[src/rtl/count_sequencer_if.sv]
// Command channel for count_sequencer: a valid/ready handshake carrying
// an opcode and an optional load value.
interface count_sequencer_if #(
  parameter int WIDTH = 8
);
  logic             cmd_valid;
  logic             cmd_ready;
  logic [1:0]       cmd_op;
  logic [WIDTH-1:0] cmd_data;

  // Command source side
  modport master (
    output cmd_valid,
    output cmd_op,
    output cmd_data,
    input  cmd_ready
  );

  // Command sink side (the sequencer)
  modport slave (
    input  cmd_valid,
    input  cmd_op,
    input  cmd_data,
    output cmd_ready
  );
endinterface

[src/rtl/count_sequencer.sv]
// count_sequencer: command-driven controller for an 8-bit counting resource.
// Commands are captured into a one-deep pending slot and executed on the
// following edge; a command edge always suppresses counting on that edge.
// Counting in RUN advances once every (cfg_prescale+1) clocks up to
// cfg_limit, where it wraps to zero and emits a one-cycle match pulse.
module count_sequencer #(
  parameter int WIDTH      = 8,
  parameter int PRESCALE_W = 4
) (
  input  logic                  clk,
  input  logic                  rst_n,
  count_sequencer_if.slave      cmd,
  input  logic [WIDTH-1:0]      cfg_limit,
  input  logic [PRESCALE_W-1:0] cfg_prescale,
  input  logic                  cfg_oneshot,
  output logic [WIDTH-1:0]      count,
  output logic                  running,
  output logic                  done,
  output logic                  match_pulse
);

  typedef enum logic [1:0] {
    ST_IDLE = 2'd0,
    ST_RUN  = 2'd1,
    ST_DONE = 2'd2
  } state_t;

  localparam logic [1:0] OP_START = 2'b00;
  localparam logic [1:0] OP_STOP  = 2'b01;
  localparam logic [1:0] OP_LOAD  = 2'b10;
  localparam logic [1:0] OP_CLEAR = 2'b11;

  state_t                state_r;
  logic                  pending_r;
  logic                  ready_r;
  logic [1:0]            pend_op_r;
  logic [WIDTH-1:0]      pend_data_r;
  logic [PRESCALE_W-1:0] presc_r;
  logic [WIDTH-1:0]      count_r;
  logic                  running_r;
  logic                  done_r;
  logic                  match_r;

  logic                  tick_s;
  logic                  at_limit_s;

  // A lowered cfg_prescale below the running prescaler still fires a tick.
  assign tick_s     = (presc_r >= cfg_prescale);
  assign at_limit_s = (count_r == cfg_limit);

  assign cmd.cmd_ready = ready_r;
  assign count         = count_r;
  assign running       = running_r;
  assign done          = done_r;
  assign match_pulse   = match_r;

  // Sequencer FSM: command capture/execution, prescaler and count update.
  always_ff @(posedge clk or negedge rst_n) begin
    if (!rst_n) begin
      state_r     <= ST_IDLE;
      pending_r   <= 1'b0;
      ready_r     <= 1'b1;
      pend_op_r   <= 2'b00;
      pend_data_r <= {WIDTH{1'b0}};
      presc_r     <= {PRESCALE_W{1'b0}};
      count_r     <= {WIDTH{1'b0}};
      running_r   <= 1'b0;
      done_r      <= 1'b0;
      match_r     <= 1'b0;
    end else begin
      match_r <= 1'b0;
      if (pending_r) begin
        // Execution edge: the command wins over any tick on this edge.
        pending_r <= 1'b0;
        ready_r   <= 1'b1;
        case (pend_op_r)
          OP_START: begin
            if (state_r != ST_RUN) begin
              state_r   <= ST_RUN;
              presc_r   <= {PRESCALE_W{1'b0}};
              running_r <= 1'b1;
              done_r    <= 1'b0;
            end else begin
              state_r <= state_r;
            end
          end
          OP_STOP: begin
            state_r   <= ST_IDLE;
            presc_r   <= {PRESCALE_W{1'b0}};
            running_r <= 1'b0;
            done_r    <= 1'b0;
          end
          OP_LOAD: begin
            count_r <= pend_data_r;
            presc_r <= {PRESCALE_W{1'b0}};
            if (state_r == ST_DONE) begin
              state_r <= ST_IDLE;
              done_r  <= 1'b0;
            end else begin
              state_r <= state_r;
            end
          end
          OP_CLEAR: begin
            count_r   <= {WIDTH{1'b0}};
            presc_r   <= {PRESCALE_W{1'b0}};
            state_r   <= ST_IDLE;
            running_r <= 1'b0;
            done_r    <= 1'b0;
          end
          default: begin
            state_r   <= ST_IDLE;
            presc_r   <= {PRESCALE_W{1'b0}};
            running_r <= 1'b0;
            done_r    <= 1'b0;
          end
        endcase
      end else begin
        // Capture slot is empty exactly when ready_r is high.
        if (cmd.cmd_valid && ready_r) begin
          pending_r   <= 1'b1;
          ready_r     <= 1'b0;
          pend_op_r   <= cmd.cmd_op;
          pend_data_r <= cmd.cmd_data;
        end else begin
          pending_r <= pending_r;
        end
        if (state_r == ST_RUN) begin
          if (tick_s) begin
            presc_r <= {PRESCALE_W{1'b0}};
            if (at_limit_s) begin
              count_r <= {WIDTH{1'b0}};
              match_r <= 1'b1;
              if (cfg_oneshot) begin
                state_r   <= ST_DONE;
                running_r <= 1'b0;
                done_r    <= 1'b1;
              end else begin
                state_r <= ST_RUN;
              end
            end else begin
              count_r <= count_r + {{(WIDTH-1){1'b0}}, 1'b1};
            end
          end else begin
            presc_r <= presc_r + {{(PRESCALE_W-1){1'b0}}, 1'b1};
          end
        end else begin
          presc_r <= {PRESCALE_W{1'b0}};
        end
      end
    end
  end

endmodule

[src/flat_wrapper.sv]
// flat-port wrapper written by rule: the top's interface ports become plain ports
module count_sequencer_flat 
#(
  parameter int WIDTH      = 8,
  parameter int PRESCALE_W = 4
)
  (clk, rst_n, cfg_limit, cfg_prescale, cfg_oneshot, count, running, done, match_pulse, cmd_cmd_valid, cmd_cmd_op, cmd_cmd_data, cmd_cmd_ready);
  count_sequencer_if #(.WIDTH(WIDTH)) cmd_i ();
  input  logic clk;
  input  logic rst_n;
  input  logic [WIDTH-1:0] cfg_limit;
  input  logic [PRESCALE_W-1:0] cfg_prescale;
  input  logic cfg_oneshot;
  output logic [WIDTH-1:0] count;
  output logic running;
  output logic done;
  output logic match_pulse;
  input wire logic [$bits(cmd_i.cmd_valid)-1:0] cmd_cmd_valid;
  input wire logic [$bits(cmd_i.cmd_op)-1:0] cmd_cmd_op;
  input wire logic [$bits(cmd_i.cmd_data)-1:0] cmd_cmd_data;
  output wire logic [$bits(cmd_i.cmd_ready)-1:0] cmd_cmd_ready;
  assign cmd_i.cmd_valid = cmd_cmd_valid;
  assign cmd_i.cmd_op = cmd_cmd_op;
  assign cmd_i.cmd_data = cmd_cmd_data;
  assign cmd_cmd_ready = cmd_i.cmd_ready;
  count_sequencer #(.WIDTH(WIDTH), .PRESCALE_W(PRESCALE_W)) u_core (.clk(clk), .rst_n(rst_n), .cmd(cmd_i), .cfg_limit(cfg_limit), .cfg_prescale(cfg_prescale), .cfg_oneshot(cfg_oneshot), .count(count), .running(running), .done(done), .match_pulse(match_pulse));
endmodule
[config.mk]
export PLATFORM = ihp-sg13g2
export DESIGN_NAME = count_sequencer_flat
export DESIGN_NICKNAME = d
export VERILOG_FILES = /design/src/rtl/count_sequencer_if.sv /design/src/rtl/count_sequencer.sv /design/src/flat_wrapper.sv
export SDC_FILE = /design/constraint.sdc
export NUM_CORES = 1
export LEC_CHECK = 0
export BUFFER_PORTS_ARGS = -buffer_cell sg13g2_buf_2
export CAP_MARGIN = 40
export CORE_MARGIN = 25
export CORE_UTILIZATION = 44
export CTS_CLUSTER_DIAMETER = 120
export DETAILED_ROUTE_END_ITERATION = 8
export GPL_TIMING_DRIVEN = 0
export PLACE_DENSITY_LB_ADDON = 0.08
export SLEW_MARGIN = 0
export SYNTH_ARGS = -nofsm -noshare
export SYNTH_HDL_FRONTEND = slang
export SYNTH_SLANG_ARGS = --single-unit
export TNS_END_PERCENT = 1
[constraint.sdc]
create_clock -name clk -period 1.7 [get_ports clk]
set_clock_uncertainty 0.2 [all_clocks]
set_input_delay 0.085 -clock clk [delete_from_list [all_inputs] [get_ports clk]]
set_output_delay 0.085 -clock clk [all_outputs]
set_load 0.005 [all_outputs]
==> results of run 1 <==
[per-stage QoR]
stage	cells	worst slack [ps]	area, sq um
after floorplan	166	322	2790
after global placement	203	138	3120
after detailed placement	211	1.87	3180
after CTS	235	0.896	3530
after global routing	239	8.09	3580
final	239	117	3580
[layout by cell type (no fill, tap or decap), types with 8 or more instances in the layout]
master | synthesis | layout
sg13g2_o21ai_1 | 12 | 12
sg13g2_nor2_1 | 8 | 8
sg13g2_a21oi_1 | 15 | 15
sg13g2_xor2_1 | 9 | 9
sg13g2_mux2_1 | 9 | 9
sg13g2_buf_1 | 3 | 13
sg13g2_a21o_1 | 10 | 10
sg13g2_buf_4 | 1 | 10
sg13g2_inv_1 | 11 | 14
sg13g2_a22oi_1 | 8 | 8
sg13g2_buf_2 | 0 | 39
sg13g2_dlygate4sd3_1 | 0 | 12
sg13g2_dfrbpq_1 | 29 | 28
sg13g2_nand2_1 | 23 | 23
[cell families (layout without fill, tap and decap cells)]
group                     Yosys count  count (layout)  synth area share
xor gates and xnor gates            9               9            0.0468
muxes                               9               9            0.0586
AOI/OAI and AO/OA                  47              47             0.175
DFF                                29              29             0.509
buffers and inverters              15              88            0.0345
and+or+nand+nor                    57              57             0.176
[tightest hold or removal path: stages]
cell,delay [ps]
sg13g2_buf_2,50
sg13g2_xor2_1,90
sg13g2_nor4_2,60
sg13g2_nand2_1,70
sg13g2_nor4_1,50
[report_power, final]
group | internal (W) | switching (W)
logic | 0.000317 | 0.000273
clock network | 0.000198 | 0.000158
registers | 0.00128 | 0.000177
total | 0.00180 | 0.000608
[final cells by class]
cell class,count,area (sq um)
fill,334,2370
sequential,29,1420
multi-input combinational,122,1290
timing repair buffer,61,622
clock buffer,9,131
inverter,11,59.9
buffer,4,36.3
clock inverter,3,16.3
[what timing repair did]
action / in CTS / in global routing
pin swaps: 1 / 1
endpoints found under the hold margin: 13 / 0
hold buffers: 12 / 0
resized for setup: 0 / 4
setup buffers: 0 / 4
setup endpoints to repair: 1 / 9
[routing by layer]
| metal | GRT usage | up-vias | share of wire |
|---|---|---|---|
| Metal5 | 0 | - | 0.0012 |
| Metal4 | 0 | 2 | 0.020 |
| Metal3 | 0.0783 | 31 | 0.44 |
| Metal2 | 0.118 | 623 | 0.53 |
| Metal1 | - | 753 | - |
[worst max path at each step]
| stage | start | to | slack, ps | depth (start not counted) |
|---|---|---|---|---|
| floorplan | u_core.presc_r[2] | u_core.count[1] | 320 | 7 |
| global placement | u_core.count[0] | u_core.state_r[0] | 140 | 6 |
| detailed placement | u_core.presc_r[2] | u_core.count[1] | 2 | 8 |
| CTS | u_core.presc_r[2] | u_core.count[1] | 0.9 | 8 |
| global route | u_core.presc_r[2] | u_core.count[1] | 8 | 9 |
| finish | u_core.presc_r[2] | u_core.count[1] | 120 | 9 |
[synth_stat cells]
master / n / area share
sg13g2_o21ai_1: 12 / 0.039
sg13g2_mux2_1: 9 / 0.059
sg13g2_buf_4: 1 / 0.0052
sg13g2_nor2b_2: 1 / 0.0046
sg13g2_nor4_1: 4 / 0.016
sg13g2_xor2_1: 9 / 0.047
sg13g2_a22oi_1: 8 / 0.031
sg13g2_nand2_2: 1 / 0.0039
sg13g2_nor3_1: 5 / 0.016
sg13g2_nand3b_1: 1 / 0.0046
sg13g2_nand4_1: 1 / 0.0039
sg13g2_or2_1: 2 / 0.0065
sg13g2_dfrbpq_1: 29 / 0.51
sg13g2_nand2b_2: 1 / 0.0052
sg13g2_and4_1: 1 / 0.0052
sg13g2_inv_1: 11 / 0.021
sg13g2_nand2_1: 23 / 0.060
sg13g2_a21o_1: 10 / 0.046
sg13g2_nor2b_1: 1 / 0.0033
sg13g2_nand3_1: 3 / 0.0098
sg13g2_and2_1: 1 / 0.0033
sg13g2_nand2b_1: 4 / 0.013
sg13g2_nor2_1: 8 / 0.021
sg13g2_a221oi_1: 2 / 0.010
sg13g2_a21oi_1: 15 / 0.049
sg13g2_buf_1: 3 / 0.0078
[sequential cells by signal, summed over array words and instances, names as in the netlist]
signal,flops
u_core.pend_op_r,2
u_core.state_r,2
u_core.cmd.cmd_ready,1
u_core.done,1
u_core.pend_data_r,8
u_core.running,1
u_core.presc_r,4
u_core.count,8
u_core.match_pulse,1
u_core.pending_r,1
==> out/results.ini, run 1 <==
[hold_path]
min_path_type = input port to flop
holdPathStages = 5
hold-path-endpoint = u_core.match_pulse
hp-start = cfg_limit[3]

[placed_design]
routabilityCongestion = 0.501
place.detailed.hpwl_microns = 4550
portBuffers = 37

[clock_tree]
clkSlewWorstSetupHoldPaths_ps = 40
cts_buffers = 9
clk_root_buf = sg13g2_buf_4
cts.sink_count = 29
cts_tree = built
insertion_delay_ps = 210
ctsLongestPathBuffers = 2
cts-htree-levels = 3

[power]
leakage_nw = 168
vdd_drop_max_v = 0.00800
total_power_w = 0.00241
power_dens_cells_nw_per_um2 = 672

[timing]
total_of_endpoints_with_negative_setup_slack_in_the_final_report = 0
setup-tns-final_ps = 0
tightest_slew_ps = 358
grt_setup_unrepaired = no
final-hold-violation-count = 0
fmax_achieved_mhz = 632
timing.final.crit_period_ps = 1580
final-max-slew-violation-count = 0
fin_hold_ws_ps = 36.8
timing.slew.headroom = 0.857
layout_worst_path_cycle_share = 0.931
number_of_max_fanout_violations_in_the_final_report = 0

[drt]
drt-pass1-iter-count = 4
routed-via-count = 1409
detail_route.vias_per_cell = 5.90
route.detailed.wl_per_inst_microns = 24.8
metal4_wirelength_microns = 121
postRouteWirelength_microns = 5920
wl_metal3_microns = 2630
detail-route-antenna-nets = 0
detailedRoute.firstIterationViolations = 71
drc = 0
wl_metal2_microns = 3160

[layout]
utilization = 0.602
drive_above_1_share = 0.230
design.final.nets = 264
area_delta_synth_final_pct = 28.4
antenna_cells_inserted = 0

[global_route]
pin_count_of_the_biggest_net_entering_global_routing = 9
first_global_vias = 1468
antenna_violations_before_repair = 0
global_route.overflow_total = 0
global_route_wire_length_before_repair_microns = 9320
grt_util_all_layers = 0.0480

[worst_setup_path]
worstPathMaxFanout = 8
worst_ep_required_time_ps = 1600
reg2reg_to = u_core.count[1]
ff2ff_path_depth = 9
arrival_time_worst_endpoint_ps = 1480
critical_path.max_stage_delay_ps = 230
critical_path.cell_chain = or2_1, a221oi_1, a221oi_1, buf_2, o21ai_1, buf_4, buf_2, o21ai_1, a21o_1
worst_setup_path_start_kind = flop
worst-path-buf-inv = 3
reg2reg_setup_slack_ps = 120
criticalPathCategory = flop to flop
worst_path_max_delay_cell = sg13g2_dfrbpq_1
path_delay_family = compound AO/OA/AOI/OAI gates
critPathCaptureType = flop
timing.rr.start = u_core.presc_r[2]

[logic_synthesis]
synthCells = 166
sequential_cell_area_fraction_in_the_yosys_report = 0.509
syn-num-nets = 192
synth.distinct_cells = 26
netlist_area_sq_um = 2790
yosys_warnings = 1
ys_ff_latch = 29
synth_area_per_cell_sq_um = 16.8

[floorplan]
floorplan.die.width_microns = 130
die-height_microns = 130
coreArea_sq_um = 5950
row_count = 20
top_level_pins = 38
initial_cell_density_of_the_core = 0.469
die_area_sq_um = 16800
n_tap_cell = 0

[flow_run]
maxCapViolCount = 0

[status]
status = finished clean

No activity file was read; power rests on OpenSTA's default activity.
==> inputs of run 2 (changes only) <==
Settings changed: CORE_UTILIZATION 44 to 40, HOLD_SLACK_MARGIN from default to 0.06.
==> out/results.ini, run 2 (synthesis results as in run 1) <==
[worst_setup_path]
ff2ff_path_depth = 8
critPathCaptureType = flop
critical_path.max_stage_delay_ps = 240
critical_path.cell_chain = buf_1, buf_1, nand2_1, o21ai_1, buf_4, buf_1, a21oi_1, a21o_1
worst_path_max_delay_cell = sg13g2_nand2_1
worstPathMaxFanout = 8
reg2reg_to = u_core.count[7]
critical_path.most_common_cell = sg13g2_buf_1
timing.rr.start = u_core.pending_r
worst_ep_required_time_ps = 1610
criticalPathCategory = flop to flop
arrival_time_worst_endpoint_ps = 1500
worst_setup_path_start_kind = flop
reg2reg_setup_slack_ps = 110

[power]
intPower_w = 0.00182
sequential_power_share = 0.600
power.net_switching_w = 0.000619
leakage_nw = 204
p_clk_frac = 0.150
vdd_drop_max_v = 0.00782
power_dens_cells_nw_per_um2 = 667
p_sw_frac = 0.254
part_of_the_power_in_combinational_logic = 0.250

[timing]
final-max-slew-violation-count = 0
grt_setup_unrepaired = yes
final-hold-violation-count = 0
setup-tns-final_ps = 0
number_of_max_fanout_violations_in_the_final_report = 0
total_of_endpoints_with_negative_setup_slack_in_the_final_report = 0
fmax_achieved_mhz = 630
timing.final.crit_period_ps = 1590
timing.slew.headroom = 0.871
layout_worst_path_cycle_share = 0.934
tightest_slew_ps = 324

[global_route]
pin_count_of_the_biggest_net_entering_global_routing = 9
first_global_vias = 1503
global_route.overflow_total = 0
global_route_wire_length_before_repair_microns = 9470
grt_util_all_layers = 0.0490
antenna_violations_before_repair = 0

[drt]
drc = 0
detailedRoute.firstIterationViolations = 81
detail_route.vias_per_cell = 5.81
drt-pass1-iter-count = 4
postRouteWirelength_microns = 5950
detail-route-antenna-nets = 0
route.detailed.wl_per_inst_microns = 24.6
routed-via-count = 1405

[clock_tree]
cts_tree = built
cts.sink_count = 29
ctsLongestPathBuffers = 2
clk_root_buf = sg13g2_buf_4
cts_buffers = 9
insertion_delay_ps = 220
cts-htree-levels = 3
clkSlewWorstSetupHoldPaths_ps = 40

[floorplan]
floorplan.die.width_microns = 133
row_count = 21
initial_cell_density_of_the_core = 0.423
die-height_microns = 133
die_area_sq_um = 17800
coreArea_sq_um = 6590
n_tap_cell = 0
top_level_pins = 38

[hold_path]
holdPathStages = 2
hp-start = u_core.running
min_path_type = flop to flop
hold-path-endpoint = u_core.running

[status]
status = finished clean

[placed_design]
portBuffers = 37
placed_cells = 212
routabilityCongestion = 0.501
place.detailed.hpwl_microns = 4700
post_dp_cell_area_sq_um = 3190

[layout]
design.final.nets = 267
fin_area_sq_um = 3660
drive_above_1_share = 0.231
antenna_cells_inserted = 0
layout.cells.most_common = sg13g2_buf_2
area_delta_synth_final_pct = 31.3
post_layout_nonfiller_instances = 242
mostFrequentLayoutCells = 37 x sg13g2_buf_2, 27 x sg13g2_dfrbpq_1, 22 x sg13g2_nand2_1, 17 x sg13g2_dlygate4sd3_1, 15 x sg13g2_a21oi_1

[flow_run]
maxCapViolCount = 0

[run 2: changes by cell type in the layout (fill, tap and decap cells not counted), sizes merged]
cell	change
buf	-2
dlygate4sd3	+5
[run 2: metrics by stage]
stage | total power [W] | worst slack (ps) | hold slack, ps | util
6_report | 0.00244 | 112 | 92.7 | 0.555
5_1_grt | 0.00259 | -11.9 | 123 | 0.555
4_1_cts | 0.00244 | 9.07 | 95.4 | 0.549
3_5_place_dp | 0.00202 | -3.34 | 55.0 | 0.484
3_3_place_gp | 0.00198 | 136 | 53.7 | 0.474
2_1_floorplan | 0.00178 | 322 | -19.4 | -
[run 2: metal layers]
layer | vias to the layer above | wire (microns) | GRT usage | part of all wire
Metal5 | - | 0 | 0 | 0
Metal4 | 0 | 77 | 0 | 0.013
Metal3 | 23 | 2630 | 0.0768 | 0.44
Metal2 | 622 | 3240 | 0.125 | 0.54
Metal1 | 760 | - | - | -
[run 2: repair_timing]
item                                   CTS  global route
pin swaps                                1             0
endpoints found under the hold margin   18             0
setup endpoints to repair                2            10
resized for setup                        0             6
hold buffers                            17             0
setup buffers                            1             0
[run 2: how the worst max path moves through the flow]
stage,from,end,slack (ps),cells past startpoint
after floorplan,u_core.presc_r[2],u_core.count[1],320,7
after global placement,u_core.count[0],u_core.state_r[0],140,6
after detailed placement,u_core.presc_r[3],u_core.count[1],-3,8
after CTS,u_core.count[0],u_core.match_pulse,9,5
after global routing,u_core.count[5],u_core.match_pulse,-10,5
final,u_core.pending_r,u_core.count[7],110,8
[run 2: power by group through the flow]
stage	Clock (W)	Sequential, W	Combinational (W)
4_1_cts	0.000375	0.00146	0.000600
5_1_grt	0.000407	0.00150	0.000688
3_3_place_gp	0	0.00146	0.000522
3_5_place_dp	0	0.00147	0.000548
2_1_floorplan	0	0.00142	0.000362
6_report	0.000365	0.00146	0.000611
[run 2: worst max-delay path, delay by kind of cell (launching register included)]
family,cells,cell delay (ps)
buffers and inverters,4,560
AO/OA/AOI/OAI,3,310
AND/OR/NAND/NOR,1,240
flip-flops,1,170
[run 2: layout make-up]
| type | count | area, sq um |
|---|---|---|
| fill | 377 | 2930 |
| buffer | 4 | 36.3 |
| clock inverter | 3 | 16.3 |
| inverter | 11 | 59.9 |
| sequential | 29 | 1420 |
| multi-input combinational | 122 | 1310 |
| timing repair buffer | 64 | 686 |
| clock buffer | 9 | 131 |
==> inputs of run 3 (changes only) <==
Settings changed: ABC_AREA from default to 1, REMOVE_ABC_BUFFERS from default to 1.
==> out/results.ini, run 3 <==
[status]
status = finished clean

[floorplan]
top_level_pins = 38
coreArea_sq_um = 6990
floorplan.die.width_microns = 135
initial_cell_density_of_the_core = 0.412
die_area_sq_um = 18200
n_tap_cell = 0
row_count = 22
die-height_microns = 135

[layout]
design.final.nets = 278
drive_above_1_share = 0.245
post_layout_nonfiller_instances = 253
area_delta_synth_final_pct = 27.0
mostFrequentLayoutCells = 37 x sg13g2_buf_2, 29 x sg13g2_dfrbpq_1, 28 x sg13g2_nand2_1, 21 x sg13g2_nor2_1, 20 x sg13g2_inv_1
antenna_cells_inserted = 0
layout.cells.most_common = sg13g2_buf_2

[logic_synthesis]
synth_area_per_cell_sq_um = 15.9
synth.top_cell.area_share = 0.493
synth.top_cells.by_area = sg13g2_dfrbpq_1 49%, sg13g2_nand2_1 7.1%, sg13g2_xnor2_1 6.0%
netlist_area_sq_um = 2880
yosys_warnings = 1
yosys.cell_count.top_type = sg13g2_dfrbpq_1
synthCells = 181
sequential_cell_area_fraction_in_the_yosys_report = 0.493
synth.distinct_cells = 26
ys_ff_latch = 29
synthFlopType = sg13g2_dfrbpq_1
yosys.area.top_type = sg13g2_dfrbpq_1
synthTopCellsByCount = 29 x sg13g2_dfrbpq_1, 28 x sg13g2_nand2_1, 21 x sg13g2_nor2_1

[placed_design]
placed_cells = 224
placement.setup.worst_slack_ps = 323
place.detailed.hpwl_microns = 4390
routabilityCongestion = 0.502
portBuffers = 37

[global_route]
global_route.overflow_total = 0
antenna_violations_before_repair = 0
grt_util_all_layers = 0.0469
global_route_wire_length_before_repair_microns = 9220
first_global_vias = 1530
pin_count_of_the_biggest_net_entering_global_routing = 9

[drt]
detailedRoute.firstIterationViolations = 90
wl_metal3_microns = 2760
wl_metal2_microns = 2740
postRouteWirelength_microns = 5630
routed-via-count = 1400
metal4_wirelength_microns = 130
detail-route-antenna-nets = 0
drc = 0
route.detailed.wl_per_inst_microns = 22.3
detail_route.vias_per_cell = 5.53
drt-pass1-iter-count = 4

[timing]
number_of_max_fanout_violations_in_the_final_report = 0
final-max-slew-violation-count = 0
final-hold-violation-count = 0
setup-tns-final_ps = 0
timing.final.crit_period_ps = 1460
layout_worst_path_cycle_share = 0.860
tightest_slew_ps = 221
total_of_endpoints_with_negative_setup_slack_in_the_final_report = 0
timing.slew.headroom = 0.912
worst_slack_ps = 239
grt_setup_unrepaired = no
fin_hold_ws_ps = 94.4
fmax_achieved_mhz = 684

[worst_setup_path]
critPathCaptureType = flop
ff2ff_path_depth = 6
worst_ep_required_time_ps = 1590
critical_path.max_stage_delay_ps = 410
reg2reg_setup_slack_ps = 240
criticalPathCategory = flop to flop
worst_path_max_delay_cell = sg13g2_dlygate4sd3_1
worst_setup_path_start_kind = flop
critical_path.cell_chain = xnor2_1, nand2_1, nor2_2, nand2_2, dlygate4sd3_1, nor3_1
timing.rr.start = u_core.count[0]
worstPathMaxFanout = 7
arrival_time_worst_endpoint_ps = 1350
reg2reg_to = u_core.match_pulse

[power]
vdd_drop_max_v = 0.00505
power_dens_cells_nw_per_um2 = 632
power.net_switching_w = 0.000557
sequential_power_share = 0.601
p_clk_frac = 0.158
p_sw_frac = 0.241
leakage_nw = 227
intPower_w = 0.00175
part_of_the_power_in_combinational_logic = 0.241

[clock_tree]
cts.sink_count = 29
cts_resized = 0
cts_buffers = 9
insertion_delay_ps = 220
postCtsSetupRepairBufs = 0
clkSlewWorstSetupHoldPaths_ps = 40
ctsLongestPathBuffers = 2
cts-htree-levels = 3
cts-hold-fix-buffers = 17
cts_tree = built
clk_root_buf = sg13g2_buf_4

[hold_path]
min_path_type = input port to flop
hold-path-endpoint = u_core.presc_r[0]
holdPathStages = 7
hp-start = cfg_prescale[3]

[flow_run]
maxCapViolCount = 0

## run 3: cell type report
type / count / area (sq um)
Clock buffer: 9 / 131
Sequential cell: 29 / 1420
Timing Repair Buffer: 63 / 679
Fill cell: 414 / 3330
Clock inverter: 3 / 16.3
Multi-Input combinational cell: 129 / 1290
Inverter: 20 / 118
## run 3: routing by layer
layer   part of all wire  track usage
Metal5                 0            0
Metal3              0.49       0.0798
Metal2              0.49        0.111
Metal4             0.023     0.000775
## run 3: how the worst max path moves through the flow
stage	startpoint	end	slack [ps]	cells after the start
after detailed placement	u_core.count[0]	u_core.done	320	8
after floorplan	u_core.count[1]	u_core.done	490	8
after global routing	u_core.count[0]	u_core.match_pulse	120	6
after CTS	u_core.count[0]	u_core.match_pulse	200	6
final	u_core.count[0]	u_core.match_pulse	240	6
after global placement	u_core.count[0]	u_core.done	350	8
## run 3: stage by stage
step | power [W] | utilization | cell area (sq um)
floorplan | 0.00173 | - | 2830
detailed placement | 0.00194 | 0.463 | 3230
global route | 0.00245 | 0.524 | 3660
finish | 0.00231 | 0.524 | 3660
CTS | 0.00233 | 0.524 | 3660
global placement | 0.00190 | 0.454 | 3170
## run 3: power by group through the flow
stage	registers, W	clock network [W]	logic (W)
3_5_place_dp	0.00140	0	0.000534
2_1_floorplan	0.00136	0	0.000368
6_report	0.00139	0.000364	0.000557
5_1_grt	0.00142	0.000407	0.000621
4_1_cts	0.00139	0.000376	0.000561
3_3_place_gp	0.00139	0	0.000512
## run 3: critical path: cells and delay by family (launching register included)
| family | cells | cell delay (ps) |
|---|---|---|
| DFF | 1 | 270 |
| xor gates and xnor gates | 1 | 130 |
| buffers and inverters | 1 | 410 |
| and+or+nand+nor | 4 | 320 |
## run 3: kinds of logic after synthesis
group / synth area share
AOI/OAI and AO/OA: 0.0938
xor gates and xnor gates: 0.0756
buffers and inverters: 0.0573
DFF: 0.493
muxes: 0.0504
and+or+nand+nor: 0.229
